## config.mk

```make
export PLATFORM = ihp-sg13g2
export DESIGN_NAME = display_scanout_flat
export DESIGN_NICKNAME = d
export VERILOG_FILES = /design/src/rtl/display_pkg.sv /design/src/rtl/display_scanout_if.sv /design/src/rtl/video_timing_gen.sv /design/src/rtl/display_scanout.sv /design/src/flat_wrapper.sv
export SDC_FILE = /design/constraint.sdc
export NUM_CORES = 1
export LEC_CHECK = 0
export BUFFER_PORTS_ARGS = -buffer_cell sg13g2_buf_2
export CAP_MARGIN = 20
export CORE_UTILIZATION = 46
export CTS_CLUSTER_SIZE = 4
export DETAILED_ROUTE_END_ITERATION = 8
export PLACE_DENSITY = 0.84
export SYNTH_ARGS = -nofsm -noshare
export SYNTH_HDL_FRONTEND = slang
export SYNTH_SLANG_ARGS = --single-unit
```

## constraint.sdc

```tcl
create_clock -name clock -period 3.55 [get_ports clock]
set_input_delay 0.5325 -clock clock [delete_from_list [all_inputs] [get_ports clock]]
set_output_delay 0.5325 -clock clock [all_outputs]
set_load 0.01 [all_outputs]
```

## src/rtl/display_pkg.sv

```systemverilog
`default_nettype none
// ============================================================================
// Module   : display_pkg
// Purpose  : Shared constants and types for the display scan-out path.
//            Default raster timing, derived totals, pixel/address widths,
//            the line FSM state type and the RGB pixel struct.
// Revision : 1.0 - initial release
// ============================================================================
package display_pkg;

    // Default raster timing (pixels / lines)
    localparam int DEF_H_ACTIVE = 100;
    localparam int DEF_H_FP     = 4;
    localparam int DEF_H_SYNC   = 8;
    localparam int DEF_H_BP     = 8;
    localparam int DEF_V_ACTIVE = 100;
    localparam int DEF_V_FP     = 2;
    localparam int DEF_V_SYNC   = 2;
    localparam int DEF_V_BP     = 4;

    localparam int DEF_H_TOTAL  = DEF_H_ACTIVE + DEF_H_FP + DEF_H_SYNC + DEF_H_BP;
    localparam int DEF_V_TOTAL  = DEF_V_ACTIVE + DEF_V_FP + DEF_V_SYNC + DEF_V_BP;

    localparam int PIX_W  = 8;
    localparam int ADDR_W = 7;

    typedef enum logic [1:0] {
        ST_BLANK    = 2'd0,
        ST_SCAN     = 2'd1,
        ST_UNDERRUN = 2'd2,
        ST_RELEASE  = 2'd3
    } line_state_t;

    typedef struct packed {
        logic [PIX_W-1:0] r;
        logic [PIX_W-1:0] g;
        logic [PIX_W-1:0] b;
    } rgb_t;

endpackage
`default_nettype wire

```

## src/rtl/display_scanout_if.sv

```systemverilog
`default_nettype none
// ============================================================================
// Module   : display_scanout_if
// Purpose  : Line-buffer read bundle between the scan-out engine (master)
//            and the two ping-pong line buffers (slave).
//   buf_ready[1:0]    buffer -> master  line fully written and valid
//   buf_release[1:0]  master -> buffer  one-cycle "line consumed" pulse
//   RE0/Addr0         master -> buffer0 read enable / address
//   *_pix0            buffer0 -> master read data, 1 cycle after RE0
//   RE1/Addr1, *_pix1 same for buffer 1
// Revision : 1.0 - initial release
// ============================================================================
interface display_scanout_if;

    logic [1:0]                     buf_ready;
    logic [1:0]                     buf_release;

    logic                           RE0;
    logic [display_pkg::ADDR_W-1:0] Addr0;
    logic [display_pkg::PIX_W-1:0]  red_pix0;
    logic [display_pkg::PIX_W-1:0]  green_pix0;
    logic [display_pkg::PIX_W-1:0]  blue_pix0;

    logic                           RE1;
    logic [display_pkg::ADDR_W-1:0] Addr1;
    logic [display_pkg::PIX_W-1:0]  red_pix1;
    logic [display_pkg::PIX_W-1:0]  green_pix1;
    logic [display_pkg::PIX_W-1:0]  blue_pix1;

    modport master (
        input  buf_ready,
        input  red_pix0, green_pix0, blue_pix0,
        input  red_pix1, green_pix1, blue_pix1,
        output buf_release,
        output RE0, Addr0,
        output RE1, Addr1
    );

    modport slave (
        output buf_ready,
        output red_pix0, green_pix0, blue_pix0,
        output red_pix1, green_pix1, blue_pix1,
        input  buf_release,
        input  RE0, Addr0,
        input  RE1, Addr1
    );

endinterface
`default_nettype wire

```

## src/rtl/video_timing_gen.sv

```systemverilog
`default_nettype none
// ============================================================================
// Module   : video_timing_gen
// Purpose  : Horizontal/vertical raster counters and raw (unregistered)
//            timing decodes.
//   clock, reset   single clock, synchronous active-high reset
//   h              horizontal counter, 0..H_TOTAL-1
//   active         h < H_ACTIVE and v < V_ACTIVE
//   hs_raw         h inside the hsync window
//   vs_raw         v inside the vsync window
//   line_start     h == 0 on an active line
// Revision : 1.0 - initial release
// ============================================================================
module video_timing_gen
    import display_pkg::*;
#(
    parameter int H_ACTIVE = DEF_H_ACTIVE,
    parameter int H_FP     = DEF_H_FP,
    parameter int H_SYNC   = DEF_H_SYNC,
    parameter int H_BP     = DEF_H_BP,
    parameter int V_ACTIVE = DEF_V_ACTIVE,
    parameter int V_FP     = DEF_V_FP,
    parameter int V_SYNC   = DEF_V_SYNC,
    parameter int V_BP     = DEF_V_BP,
    parameter int H_W      = $clog2(DEF_H_TOTAL)
)(
    input  logic           clock,
    input  logic           reset,
    output logic [H_W-1:0] h,
    output logic           active,
    output logic           hs_raw,
    output logic           vs_raw,
    output logic           line_start
);

    localparam int c_H_TOTAL = H_ACTIVE + H_FP + H_SYNC + H_BP;
    localparam int c_V_TOTAL = V_ACTIVE + V_FP + V_SYNC + V_BP;
    localparam int c_V_W     = $clog2(c_V_TOTAL);

    logic [H_W-1:0]   r_h;
    logic [c_V_W-1:0] r_v;
    logic             w_v_active;

    always_ff @(posedge clock) begin
        if (reset) begin
            r_h <= '0;
            r_v <= '0;
        end else if (r_h == H_W'(c_H_TOTAL - 1)) begin
            r_h <= '0;
            r_v <= (r_v == c_V_W'(c_V_TOTAL - 1)) ? '0 : r_v + 1'b1;
        end else begin
            r_h <= r_h + 1'b1;
        end
    end

    assign w_v_active = (r_v < c_V_W'(V_ACTIVE));

    assign h          = r_h;
    assign active     = (r_h < H_W'(H_ACTIVE)) && w_v_active;
    assign hs_raw     = (r_h >= H_W'(H_ACTIVE + H_FP)) &&
                        (r_h <  H_W'(H_ACTIVE + H_FP + H_SYNC));
    assign vs_raw     = (r_v >= c_V_W'(V_ACTIVE + V_FP)) &&
                        (r_v <  c_V_W'(V_ACTIVE + V_FP + V_SYNC));
    assign line_start = (r_h == '0) && w_v_active;

endmodule
`default_nettype wire

```

## src/rtl/display_scanout.sv

```systemverilog
`default_nettype none
// ============================================================================
// Module   : display_scanout
// Purpose  : Reads lines from two ping-pong line buffers and drives the
//            display with hsync/vsync/de and RGB. Black line plus a sticky
//            flag on buffer underrun; release pulse once a line is consumed.
//   clock, reset      single clock, synchronous active-high reset
//   bus (master)      buffer ready/release, RE/Addr and read data, x2
//   hsync, vsync, de  raster timing, 1 cycle behind the counters
//   pix_r/g/b         pixel, aligned with de
//   underflow         sticky underrun flag
//   clear_underflow   clears underflow (a simultaneous new underrun wins)
// Revision : 1.0 - initial release
// ============================================================================
module display_scanout
    import display_pkg::*;
#(
    parameter int H_ACTIVE = DEF_H_ACTIVE,
    parameter int H_FP     = DEF_H_FP,
    parameter int H_SYNC   = DEF_H_SYNC,
    parameter int H_BP     = DEF_H_BP,
    parameter int V_ACTIVE = DEF_V_ACTIVE,
    parameter int V_FP     = DEF_V_FP,
    parameter int V_SYNC   = DEF_V_SYNC,
    parameter int V_BP     = DEF_V_BP,
    parameter bit SYNC_POL = 1'b0
)(
    input  logic              clock,
    input  logic              reset,
    display_scanout_if.master bus,
    output logic              hsync,
    output logic              vsync,
    output logic              de,
    output logic [PIX_W-1:0]  pix_r,
    output logic [PIX_W-1:0]  pix_g,
    output logic [PIX_W-1:0]  pix_b,
    output logic              underflow,
    input  logic              clear_underflow
);

    localparam int c_H_W = $clog2(H_ACTIVE + H_FP + H_SYNC + H_BP);

    logic [c_H_W-1:0]  w_h;
    logic              w_active, w_hs_raw, w_vs_raw, w_line_start;

    line_state_t       r_state, w_state_nxt;
    logic              r_sel, w_sel_nxt;
    logic              w_rd_en, w_set_uf, w_h_last;
    logic [1:0]        w_release;
    logic              w_re0, w_re1;
    logic [ADDR_W-1:0] w_addr0, w_addr1, r_addr0, r_addr1;

    logic              r_hsync, r_vsync, r_de, r_rd_vld, r_rd_sel, r_uf;
    rgb_t              w_pix0, w_pix1, w_pix;

    video_timing_gen #(
        .H_ACTIVE (H_ACTIVE), .H_FP (H_FP), .H_SYNC (H_SYNC), .H_BP (H_BP),
        .V_ACTIVE (V_ACTIVE), .V_FP (V_FP), .V_SYNC (V_SYNC), .V_BP (V_BP),
        .H_W      (c_H_W)
    ) u_timing (
        .clock      (clock),
        .reset      (reset),
        .h          (w_h),
        .active     (w_active),
        .hs_raw     (w_hs_raw),
        .vs_raw     (w_vs_raw),
        .line_start (w_line_start)
    );

    assign w_h_last = (w_h == c_H_W'(H_ACTIVE - 1));

    // Reads must start in the h==0 cycle so that the data (1 cycle later)
    // lines up with the registered de; the BLANK->SCAN decision therefore
    // also drives the first read directly.
    always_comb begin
        w_state_nxt = r_state;
        w_sel_nxt   = r_sel;
        w_rd_en     = 1'b0;
        w_release   = 2'b00;
        w_set_uf    = 1'b0;
        if (!reset) begin
            case (r_state)
                ST_BLANK: begin
                    if (w_line_start) begin
                        if (bus.buf_ready[r_sel]) begin
                            w_rd_en     = 1'b1;
                            w_state_nxt = ST_SCAN;
                        end else begin
                            w_set_uf    = 1'b1;
                            w_state_nxt = ST_UNDERRUN;
                        end
                    end
                end
                ST_SCAN: begin
                    w_rd_en = 1'b1;
                    if (w_h_last) w_state_nxt = ST_RELEASE;
                end
                ST_RELEASE: begin
                    w_release[r_sel] = 1'b1;
                    w_sel_nxt        = ~r_sel;
                    w_state_nxt      = ST_BLANK;
                end
                ST_UNDERRUN: begin
                    if (w_h_last) w_state_nxt = ST_BLANK;
                end
                default: w_state_nxt = ST_BLANK;
            endcase
        end
    end

    always_ff @(posedge clock) begin
        if (reset) begin
            r_state <= ST_BLANK;
            r_sel   <= 1'b0;
        end else begin
            r_state <= w_state_nxt;
            r_sel   <= w_sel_nxt;
        end
    end

    // The idle buffer's address holds its last driven value
    assign w_re0   = w_rd_en & ~r_sel;
    assign w_re1   = w_rd_en &  r_sel;
    assign w_addr0 = w_re0 ? ADDR_W'(w_h) : r_addr0;
    assign w_addr1 = w_re1 ? ADDR_W'(w_h) : r_addr1;

    assign bus.RE0         = w_re0;
    assign bus.RE1         = w_re1;
    assign bus.Addr0       = w_addr0;
    assign bus.Addr1       = w_addr1;
    assign bus.buf_release = w_release;

    always_ff @(posedge clock) begin
        if (reset) begin
            r_addr0  <= '0;
            r_addr1  <= '0;
            r_hsync  <= ~SYNC_POL;
            r_vsync  <= ~SYNC_POL;
            r_de     <= 1'b0;
            r_rd_vld <= 1'b0;
            r_rd_sel <= 1'b0;
            r_uf     <= 1'b0;
        end else begin
            r_addr0  <= w_addr0;
            r_addr1  <= w_addr1;
            r_hsync  <= w_hs_raw ? SYNC_POL : ~SYNC_POL;
            r_vsync  <= w_vs_raw ? SYNC_POL : ~SYNC_POL;
            r_de     <= w_active;
            r_rd_vld <= w_rd_en;
            r_rd_sel <= r_sel;
            if (w_set_uf)             r_uf <= 1'b1;
            else if (clear_underflow) r_uf <= 1'b0;
        end
    end

    // The buffer's own read register is the pixel register; only a gate
    // and a 2:1 select sit between it and the pins. No read last cycle
    // (underrun or blanking) gives black.
    assign w_pix0 = '{r: bus.red_pix0, g: bus.green_pix0, b: bus.blue_pix0};
    assign w_pix1 = '{r: bus.red_pix1, g: bus.green_pix1, b: bus.blue_pix1};

    always_comb begin
        w_pix = '0;
        if (r_de && r_rd_vld) w_pix = r_rd_sel ? w_pix1 : w_pix0;
    end

    assign hsync     = r_hsync;
    assign vsync     = r_vsync;
    assign de        = r_de;
    assign pix_r     = w_pix.r;
    assign pix_g     = w_pix.g;
    assign pix_b     = w_pix.b;
    assign underflow = r_uf;

endmodule
`default_nettype wire

```

## src/flat_wrapper.sv

```systemverilog
// flat-port wrapper written by rule: the top's interface ports become plain ports
module display_scanout_flat import display_pkg::*;
#(
    parameter int H_ACTIVE = DEF_H_ACTIVE,
    parameter int H_FP     = DEF_H_FP,
    parameter int H_SYNC   = DEF_H_SYNC,
    parameter int H_BP     = DEF_H_BP,
    parameter int V_ACTIVE = DEF_V_ACTIVE,
    parameter int V_FP     = DEF_V_FP,
    parameter int V_SYNC   = DEF_V_SYNC,
    parameter int V_BP     = DEF_V_BP,
    parameter bit SYNC_POL = 1'b0
)
  (clock, reset, hsync, vsync, de, pix_r, pix_g, pix_b, underflow, clear_underflow, bus_buf_ready, bus_red_pix0, bus_green_pix0, bus_blue_pix0, bus_red_pix1, bus_green_pix1, bus_blue_pix1, bus_buf_release, bus_RE0, bus_Addr0, bus_RE1, bus_Addr1);
  display_scanout_if bus_i ();
  input  logic clock;
  input  logic reset;
  output logic hsync;
  output logic vsync;
  output logic de;
  output logic [PIX_W-1:0] pix_r;
  output logic [PIX_W-1:0] pix_g;
  output logic [PIX_W-1:0] pix_b;
  output logic underflow;
  input  logic clear_underflow;
  input wire logic [$bits(bus_i.buf_ready)-1:0] bus_buf_ready;
  input wire logic [$bits(bus_i.red_pix0)-1:0] bus_red_pix0;
  input wire logic [$bits(bus_i.green_pix0)-1:0] bus_green_pix0;
  input wire logic [$bits(bus_i.blue_pix0)-1:0] bus_blue_pix0;
  input wire logic [$bits(bus_i.red_pix1)-1:0] bus_red_pix1;
  input wire logic [$bits(bus_i.green_pix1)-1:0] bus_green_pix1;
  input wire logic [$bits(bus_i.blue_pix1)-1:0] bus_blue_pix1;
  output wire logic [$bits(bus_i.buf_release)-1:0] bus_buf_release;
  output wire logic [$bits(bus_i.RE0)-1:0] bus_RE0;
  output wire logic [$bits(bus_i.Addr0)-1:0] bus_Addr0;
  output wire logic [$bits(bus_i.RE1)-1:0] bus_RE1;
  output wire logic [$bits(bus_i.Addr1)-1:0] bus_Addr1;
  assign bus_i.buf_ready = bus_buf_ready;
  assign bus_i.red_pix0 = bus_red_pix0;
  assign bus_i.green_pix0 = bus_green_pix0;
  assign bus_i.blue_pix0 = bus_blue_pix0;
  assign bus_i.red_pix1 = bus_red_pix1;
  assign bus_i.green_pix1 = bus_green_pix1;
  assign bus_i.blue_pix1 = bus_blue_pix1;
  assign bus_buf_release = bus_i.buf_release;
  assign bus_RE0 = bus_i.RE0;
  assign bus_Addr0 = bus_i.Addr0;
  assign bus_RE1 = bus_i.RE1;
  assign bus_Addr1 = bus_i.Addr1;
  display_scanout #(.H_ACTIVE(H_ACTIVE), .H_FP(H_FP), .H_SYNC(H_SYNC), .H_BP(H_BP), .V_ACTIVE(V_ACTIVE), .V_FP(V_FP), .V_SYNC(V_SYNC), .V_BP(V_BP), .SYNC_POL(SYNC_POL)) u_core (.clock(clock), .reset(reset), .bus(bus_i), .hsync(hsync), .vsync(vsync), .de(de), .pix_r(pix_r), .pix_g(pix_g), .pix_b(pix_b), .underflow(underflow), .clear_underflow(clear_underflow));
endmodule
```

### Word-level counts from Yosys, hierarchy flattened

Cells that the tools add are included.
W data, S select, Z words.

| word-level totals | value |
|---|---|
| register bits after elaboration | 37 |
| bits of input ports | 53 |
| output and inout bits | 46 |
| word-level logic and storage cells | 73 |

| cells by class | value |
|---|---|
| $add $sub $neg | 2 |
| magnitude comparators | 8 |
| equal/unequal tests | 9 |
| multiplexer cells | 28 |
| bitwise gates (word level) | 3 |
| reduce and logical (&&, ||, !) cells | 11 |

Operators with widths:

| kind | number |
|---|---|
| $mux W24 | 2 |
| $lt A7 B7 Y1 const B | 4 |
| $eq A7 B7 Y1 const B | 3 |
| $mux W7 | 3 |
| $add A7 B1 Y7 const B | 2 |
| $ge A7 B7 Y1 const B | 2 |
| $mux W1 | 14 |
| $mux W2 | 6 |
| $pmux W2 S4 | 1 |
| $logic_not A7 Y1 | 1 |
| $logic_and A1 B1 Y1 | 6 |
| $eq A2 B2 Y1 const B | 2 |
| $ne A2 B1 Y1 const B | 2 |
| $reduce_and A3 Y1 | 1 |
| $and A1 B1 Y1 | 2 |
| $eq A2 B1 Y1 const B | 1 |
| $logic_not A2 Y1 | 1 |
| $lt A1 B2 Y1 const B | 1 |
| $ne A2 B2 Y1 const B | 1 |
| $pmux W1 S2 | 1 |
| $reduce_bool A2 Y1 | 1 |
| $reduce_or A2 Y1 | 1 |
| $demux W1 S1 | 1 |
| $ge A1 B1 Y1 const B | 1 |
| $not A1 Y1 | 1 |

### Depth between registers and ports, before layout

Gate-level depths: netlist (run 1).

| depth | value |
|---|---|
| word-level depth | 8 |
| mapped depth | 8 |

### By module

From an unflattened synthesis (run 1), not the netlist that was laid out.

| second synthesis, totals | value |
|---|---|
| cell total of the unflattened synthesis | 260 |
| area total of the unflattened synthesis | 3997.1 um2 |

By module, submodules not included:

| module | times used | cells an instance | area each (um2) |
|---|---|---|---|
| display_scanout | 1 | 170 | 2547.4 |
| video_timing_gen | 1 | 90 | 1449.7 |

### Least setup slack after synthesis (run 1)

Ideal clock, no wire load.

| timing path | value |
|---|---|
| path kind | in2out |
| from | in bus_buf_ready[0] |
| to | out bus_Addr0[0] |
| data arrival time | 1.244 ns |
| data required time | 3.017 ns |
| setup slack | 1.774 ns |
| stages on the path | 7 |
| path through | mux2_1 nor2_1 nor3_1 nand3_1 buf_4 buf_16 mux2_1 |

| on the way | value |
|---|---|
| longest elaborated chain between the ends | 8 |

Ends and longest elaborated chain:

| what | line | RTL |
|---|---|---|
| from (decl) | flat_wrapper.sv:26 | `input wire logic [$bits(bus_i.buf_ready)-1:0] bus_buf_ready;` |
| $mux W1 (not written as such) (2 in series) | display_scanout.sv:85 | `if (bus.buf_ready[r_sel]) begin` |
| $mux W1 | display_scanout.sv:85 |  |
| $mux W1 | display_scanout.sv:84 | `if (w_line_start) begin` |
| $pmux W1 S2 | display_scanout.sv:82 | `case (r_state)` |
| $mux W1 | display_scanout.sv:81 | `if (!reset) begin` |
| $and A1 B1 Y1 | display_scanout.sv:122 | `assign w_re0 = w_rd_en & ~r_sel;` |
| $mux W7 | display_scanout.sv:124 | `assign w_addr0 = w_re0 ? ADDR_W'(w_h) : r_addr0;` |
| to (decl) | flat_wrapper.sv:35 | `output wire logic [$bits(bus_i.Addr0)-1:0] bus_Addr0;` |

Every way passes these cells. The select of a mux whose other input is x is not followed.

### Final worst setup path (run 1)

| timing path | value |
|---|---|
| from | reg u_core.u_timing.r_h[0], in the netlist u_core.u_timing.h[0] |
| to | out bus_Addr0[0] |

| on the way | value |
|---|---|
| longest elaborated chain between the ends | 7 |

Ends and longest elaborated chain:

| what | line | RTL |
|---|---|---|
| from (decl) | video_timing_gen.sv:40 | `logic [H_W-1:0] r_h;` |
| from (signal assigned) | video_timing_gen.sv:52 | `r_h <= r_h + 1'b1;` |
| $logic_not A7 Y1 | video_timing_gen.sv:64 | `assign line_start = (r_h == '0) && w_v_active;` |
| $logic_and A1 B1 Y1 | video_timing_gen.sv:64 |  |
| $mux W1 | display_scanout.sv:84 |  |
| $pmux W1 S2 | display_scanout.sv:82 |  |
| $mux W1 | display_scanout.sv:81 |  |
| $and A1 B1 Y1 | display_scanout.sv:122 |  |
| $mux W7 (*) | display_scanout.sv:124 |  |

Mark *: on every way between the ends. The rest lies on a longest branch, timed or not.

==> impl_metrics.json, run 1 <==
{
  "grt.overflow.total": 0,
  "max_freq_ghz": 0.446,
  "drv_fanout": 0,
  "synth.avg_cell_area_um2": 15.8,
  "cts_tree": "built",
  "totalWireLength_um": 9220,
  "grt_pass1_vias": 2206,
  "fraction_of_final_layout_cells_with_drive_strength_greater_than_1_pct": 27.5,
  "max-vdd-ir-drop_mv": 1.39,
  "layout_worst_path_cycle_share_pct": 63.1,
  "syn_to_final_growth_pct": 26.2,
  "dp_slack_ns": 1.39,
  "finish.instance_area_mm2": 0.00556,
  "seq_area_mm2": 0.00181,
  "dominant_combinational_cell_family_by_area_after_synthesis": "simple AND/OR/NAND/NOR gates",
  "cts-buffers-inserted": 9,
  "placed_area_mm2": 0.00541,
  "die_h_um": 133,
  "cts-root-to-sink-buffers": 2,
  "clock_transition_time_at_the_flip_flop_clock_pins_of_the_worst_setup_and_hold_paths_ns": 0.04,
  "reg2reg_setup_slack_ns": 1.86,
  "ys_seq_area_share_pct": 41.1,
  "outcome": "finished clean",
  "number_of_drc_markers_after_the_initial_detailed_route_iteration": 127,
  "fp.dieW_um": 133,
  "buffer_ports.inserted": 98,
  "grt_pass1_wl_um": 14000,
  "path_max_fanout": 8,
  "grt_antenna_before_repair": 0,
  "cts_hold_buffers": 0,
  "synth_warnings": 1,
  "final_period_minus_worst_setup_slack_ns": 2.24,
  "nets": 481,
  "postCtsResizedCells": 0,
  "pin_count_of_the_biggest_net_entering_global_routing": 9,
  "antenna_cells_inserted": 0,
  "timing.final.max_slew_violations": 0,
  "worst_setup_path_start_kind": "register",
  "tightestPinTransition_ns": 0.367,
  "hold_path_startpoint": "u_core.underflow$_SDFFE_PP0P_",
  "synth_mux_area_share_pct": 13.4,
  "cts_root_buffer": "buf_4",
  "critical_path_class": "register to output pin",
  "footprint_of_the_multi_input_gates_mm2": 0.00221,
  "synthesized_area_fraction_occupied_by_and_or_nand_nor_cells_pct": 26.0,
  "post_cts.repair.setup_buffers": 0,
  "fp.dieArea_mm2": 0.0177,
  "ys_types": 30,
  "post_synth_xor_area_fraction_pct": 1.98,
  "sink_count": 37,
  "highest_count_cells_in_the_layout_ignoring_fill_and_taps": "buf_2, nand2_1, dfrbpq_1, tiehi, a21oi_1",
  "power_density_mw_per_mm2": 156,
  "hpwl_um": 7660,
  "hold_end": "u_core.underflow$_SDFFE_PP0P_",
  "rsz0062_at_grt": "no",
  "worst_skew_pair.late_latency_ns": 0.22,
  "num_tap_cells": 0,
  "totalNegativeSetupSlack_ns": 0,
  "gp_congestion": 0.464,
  "cp_data_required_time_ns": 3.02,
  "finalClockSkew_ns": 0.00520,
  "cp.arrival_ns": 1.71,
  "setup.worst_path.end_class": "output pin",
  "power.leakage_uw": 0.257,
  "setup_viol": 0,
  "grt_use_total_pct": 7.10,
  "finalHoldViolCount": 0,
  "timing.max_cap.violations": 0,
  "drt_drc": 0,
  "worst_r2r_endpoint": "u_core.r_addr0[6]$_SDFF_PP0_",
  "area_fraction_in_compound_gates_after_synthesis_pct": 8.81,
  "maxSlewHeadroom_pct": 85.3,
  "min_path_cells": 2,
  "rows": 25,
  "wl_per_cell_um": 21.5,
  "rr_startpoint": "u_core.u_timing.h[0]$_SDFF_PP0_",
  "filler_cell_count": 498,
  "hp-class": "register to register",
  "io_pins": 99,
  "drt_pre_antenna_iters": 4,
  "cts_htree_levels": 3,
  "worst_r2r_path_depth": 7,
  "ant_nets": 0,
  "mappedNetlistArea_mm2": 0.00441,
  "setup_ws_ns": 1.31,
  "synth.ff_latch_count": 37,
  "syn_inst": 279,
  "design.core.area_mm2": 0.00921,
  "total_vias_in_the_final_route": 2252,
  "layout.cells.most_common": "buf_2",
  "route.detailed.vias_per_inst": 5.25,
  "initial_cell_density_of_the_core_pct": 47.8
}
## stage by stage
stage	cells	utilization [%]	total power [uW]	hold WS [ns]
finish	429	60.4	865	0.314
global route	429	60.4	896	0.345
CTS	429	60.4	870	0.318
detailed placement	417	58.8	683	0.306
global placement	417	58.8	680	0.294
floorplan	315	-	651	0.290
## routing by layer
| layer | vias to the layer above | routed length [um] | part of all wire [%] | GRT usage (%) |
|---|---|---|---|---|
| Metal1 | 1217 | - | - | - |
| Metal5 | - | 0 | 0 | 0 |
| Metal2 | 993 | 4730 | 51 | 17.9 |
| Metal3 | 42 | 4300 | 47 | 11.2 |
| Metal4 | 0 | 190 | 2.1 | 0.107 |
## final cells by class
cell class                 count  share of cell area, %
multi-input combinational    211                   39.8
sequential                    37                   32.6
timing repair buffer         124                   19.4
tie                           37                   4.83
clock buffer                   9                   2.35
inverter                       8                  0.783
clock inverter                 3                  0.294
## synthesized netlist by cell type
cell type,n,share of area [%]
a21o_1,1,0.29
a21oi_1,32,6.6
a22oi_1,2,0.49
and2_1,4,0.82
and3_1,1,0.29
buf_1,13,2.1
buf_16,2,2.1
buf_4,2,0.66
buf_8,5,2.7
dfrbpq_1,37,41
inv_1,8,0.99
mux2_1,27,11
mux2_2,5,2.3
nand2_1,39,6.4
nand2_2,2,0.49
nand2b_1,28,5.8
nand3_1,4,0.82
nand3b_1,1,0.29
nand4_1,5,1.2
nor2_1,15,2.5
nor2_2,1,0.25
nor2b_1,18,3.7
nor3_1,7,1.4
nor3_2,2,0.74
nor4_1,3,0.74
nor4_2,1,0.49
o21ai_1,7,1.4
tiehi,1,0.16
xnor2_1,4,1.3
xor2_1,2,0.66
## worst max-delay path, stage by stage, from the launching register on
cell and delay [ns]:
dfrbpq_1 0.25, nor4_2 0.20, nand2_2 0.09, o21ai_1 0.19, nand3_1 0.27, buf_1 0.22
mux2_1 0.17, buf_2 0.08
## worst max path at each step
stage                                    startpoint      endpoint  slack [ns]  cells after the start
floorplan                          bus_buf_ready[0]  bus_Addr0[0]        1.77                      7
global route        u_core.u_timing.h[0]$_SDFF_PP0_  bus_Addr0[3]        1.12                      7
global placement                   bus_buf_ready[0]  bus_Addr0[2]        1.42                      8
finish              u_core.u_timing.h[0]$_SDFF_PP0_  bus_Addr0[0]        1.31                      7
CTS                 u_core.u_timing.h[0]$_SDFF_PP0_  bus_Addr0[2]        1.28                      7
detailed placement                 bus_buf_ready[0]  bus_Addr0[0]        1.39                      8
## cell families after synthesis
group	after synthesis
other	1
buffers and inverters	30
XOR/XNOR	6
AO/OA/AOI/OAI	42
multiplexers	32
flip-flops	37
AND/OR/NAND/NOR	131
## where the power goes
part	switching, uW	internal [uW]	total (uW)
Clock	92.7	95.3	188
Sequential	6.59	574	581
Combinational	47.4	49.1	96.5
## flip-flops by register name (all words and copies together), names as in the netlist
| register | flops |
|---|---|
| u_core.de | 1 |
| u_core.hsync | 1 |
| u_core.r_addr0 | 7 |
| u_core.r_addr1 | 7 |
| u_core.r_rd_sel | 1 |
| u_core.r_rd_vld | 1 |
| u_core.r_sel | 1 |
| u_core.r_state | 2 |
| u_core.u_timing.h | 7 |
| u_core.u_timing.r_v | 7 |
| u_core.underflow | 1 |
| u_core.vsync | 1 |
No activity file was read; power rests on OpenSTA's default activity.
==> inputs of run 2 (changes only) <==
--- a/config.mk
+++ b/config.mk
@@ -10,7 +10,7 @@
 export CORE_UTILIZATION = 46
 export CTS_CLUSTER_SIZE = 4
 export DETAILED_ROUTE_END_ITERATION = 8
-export PLACE_DENSITY = 0.84
+export PLACE_DENSITY = 0.87
 export SYNTH_ARGS = -nofsm -noshare
 export SYNTH_HDL_FRONTEND = slang
 export SYNTH_SLANG_ARGS = --single-unit
==> constraint.sdc (replaced) <==
create_clock -name clock -period 1.8 [get_ports clock]
set_input_delay 0.27 -clock clock [delete_from_list [all_inputs] [get_ports clock]]
set_output_delay 0.27 -clock clock [all_outputs]
set_load 0.01 [all_outputs]
==> impl_metrics.json, run 2 (synthesis gave the netlist of run 1 again) <==
{
  "drt-metal2-wl_um": 4910,
  "hold_end": "u_core.underflow$_SDFFE_PP0P_",
  "pwr-share-clk_pct": 21.4,
  "num_tap_cells": 0,
  "grt_pass1_wl_um": 14600,
  "highest_count_cells_in_the_layout_ignoring_fill_and_taps": "buf_2, nand2_1, tiehi",
  "finish.instance_area_mm2": 0.00566,
  "min_path_cells": 3,
  "critPathBufInv": 2,
  "maxSlewHeadroom_pct": 86.3,
  "clock_transition_time_at_the_flip_flop_clock_pins_of_the_worst_setup_and_hold_paths_ns": 0.04,
  "grt_pass1_vias": 2164,
  "dr_wl_metal4_um": 692,
  "pin_count_of_the_biggest_net_entering_global_routing": 9,
  "hp-class": "input pin to register",
  "filler_cell_count": 478,
  "timing.max_cap.violations": 0,
  "grt.overflow.total": 0,
  "syn_to_final_growth_pct": 28.6,
  "placedCellCount": 421,
  "comb_power_share_pct": 12.0,
  "ant_nets": 0,
  "worst_setup_path_start_kind": "register",
  "wl_metal3_um": 4300,
  "max_freq_ghz": 0.582,
  "critical_path_class": "register to output pin",
  "path_common_cell": "buf_2",
  "worstPathCellList": "nor4_2 > nand2_2 > o21ai_1 > nand3_1 > buf_2 > mux2_1 > buf_2",
  "final_cells": 441,
  "fraction_of_final_layout_cells_with_drive_strength_greater_than_1_pct": 27.7,
  "hpwl_um": 7900,
  "placed_area_mm2": 0.00544,
  "slowest_stage": "dfrbpq_1",
  "outcome": "finished clean",
  "worst_r2r_endpoint": "u_core.r_addr0[1]$_SDFF_PP0_",
  "worst_skew_pair.late_latency_ns": 0.22,
  "nets": 493,
  "die_h_um": 133,
  "timing.critical_path.max_delay_family": "simple AND/OR/NAND/NOR gates",
  "drt_drc": 0,
  "io_pins": 99,
  "setup.worst_path.end_class": "output pin",
  "number_of_drc_markers_after_the_initial_detailed_route_iteration": 243,
  "tightestPinTransition_ns": 0.345,
  "fp.dieW_um": 133,
  "layout_worst_path_cycle_share_pct": 95.5,
  "drt_pre_antenna_iters": 4,
  "crit_start": "u_core.u_timing.h[5]$_SDFF_PP0_",
  "max-vdd-ir-drop_mv": 4.79,
  "reg2reg_setup_slack_ns": 0.40,
  "layout.cells.most_common": "buf_2",
  "totalWireLength_um": 9920,
  "rr_startpoint": "u_core.u_timing.h[5]$_SDFF_PP0_",
  "worst_r2r_path_depth": 7,
  "drv_fanout": 0,
  "finalClockSkew_ns": 0.00551,
  "timing.critical_path.slowest_cell_delay_ns": 0.23,
  "power.share.switching_pct": 17.0,
  "route.detailed.vias_per_inst": 5.38,
  "timing.final.max_slew_violations": 0,
  "hold_path_startpoint": "clear_underflow",
  "cts_htree_levels": 3,
  "cp.arrival_ns": 1.45,
  "cts_tree": "built",
  "gp_congestion": 0.482,
  "wl_per_cell_um": 22.5,
  "antenna_cells_inserted": 0,
  "power.switching_uw": 293,
  "setup_viol": 0,
  "path_max_fanout": 5,
  "fp.dieArea_mm2": 0.0177,
  "design.core.area_mm2": 0.00921,
  "total_vias_in_the_final_route": 2373,
  "grt_use_total_pct": 7.44,
  "cts-buffers-inserted": 9,
  "sink_count": 37,
  "power.internal_uw": 1430,
  "power_density_mw_per_mm2": 303,
  "rows": 25,
  "initial_cell_density_of_the_core_pct": 47.8,
  "cp_data_required_time_ns": 1.53,
  "power.leakage_uw": 0.253,
  "cts_root_buffer": "buf_4",
  "power.sequential.fraction_pct": 66.6,
  "final_period_minus_worst_setup_slack_ns": 1.72,
  "buffer_ports.inserted": 98,
  "grt_antenna_before_repair": 0,
  "cts-root-to-sink-buffers": 2,
  "finalHoldViolCount": 0
}
==> run 2: cell types whose count changed in the layout (fill, tap and decap cells not counted), sizes merged <==
cell  previous run  this run
buf            133       145
==> run 2: stage by stage <==
step | util [%] | setup slack [ns] | hold slack [ns] | TNS [ns] | total power (uW)
6_report | 61.5 | 0.0811 | 0.256 | 0 | 1720
3_5_place_dp | 59.1 | 0.228 | 0.303 | 0 | 1350
5_1_grt | 61.5 | -0.00883 | 0.248 | -0.00883 | 1780
4_1_cts | 60.7 | 0.00766 | 0.239 | 0 | 1720
2_1_floorplan | - | 0.438 | 0.290 | 0 | 1280
3_3_place_gp | 59.1 | 0.292 | 0.292 | 0 | 1340
==> run 2: worst min-delay path, cell delays in order <==
cell and delay (ns):
buf_2 0.05, nand2b_1 0.06, a21oi_1 0.05
==> run 2: repair_timing <==
action | in CTS | in global routing
resized for setup | 1 | 4
pin swaps | 0 | 6
setup buffers | 0 | 8
setup endpoints to repair | 4 | 12
hold buffers | 0 | 0
==> run 2: layout make-up <==
class / instances / area, um^2 / area share, %
Clock buffer: 9 / 131 / 2.31
Sequential cell: 37 / 1810 / 32.0
Inverter: 8 / 43.5 / 0.769
Multi-Input combinational cell: 211 / 2220 / 39.1
Clock inverter: 3 / 16.3 / 0.288
Timing Repair Buffer: 136 / 1170 / 20.7
Tie cell: 37 / 269 / 4.74
==> run 2: metal layers <==
layer	share of wire [%]	vias up	global-route usage, %
Metal3	43	114	11.3
Metal2	49	1013	19.2
Metal4	7.0	2	0.267
Metal1	-	1244	-
Metal5	0.27	-	0
==> run 2: power by group through the flow <==
| stage | logic, uW | clock network (uW) | registers, uW |
|---|---|---|---|
| floorplan | 130 | 0 | 1150 |
| CTS | 195 | 379 | 1140 |
| global route | 227 | 411 | 1150 |
| detailed placement | 193 | 0 | 1160 |
| global placement | 187 | 0 | 1150 |
| finish | 206 | 368 | 1140 |
==> run 2: worst max-delay path by stage <==
stage                         endpoint  slack (ns)  depth (start not counted)
final                     bus_Addr0[4]        0.08                          7
after global routing      bus_Addr0[4]      -0.009                          7
after CTS                 bus_Addr1[5]       0.008                          7
after detailed placement  bus_Addr0[2]        0.23                          8
after global placement    bus_Addr0[2]        0.29                          8
after floorplan           bus_Addr0[0]        0.44                          8
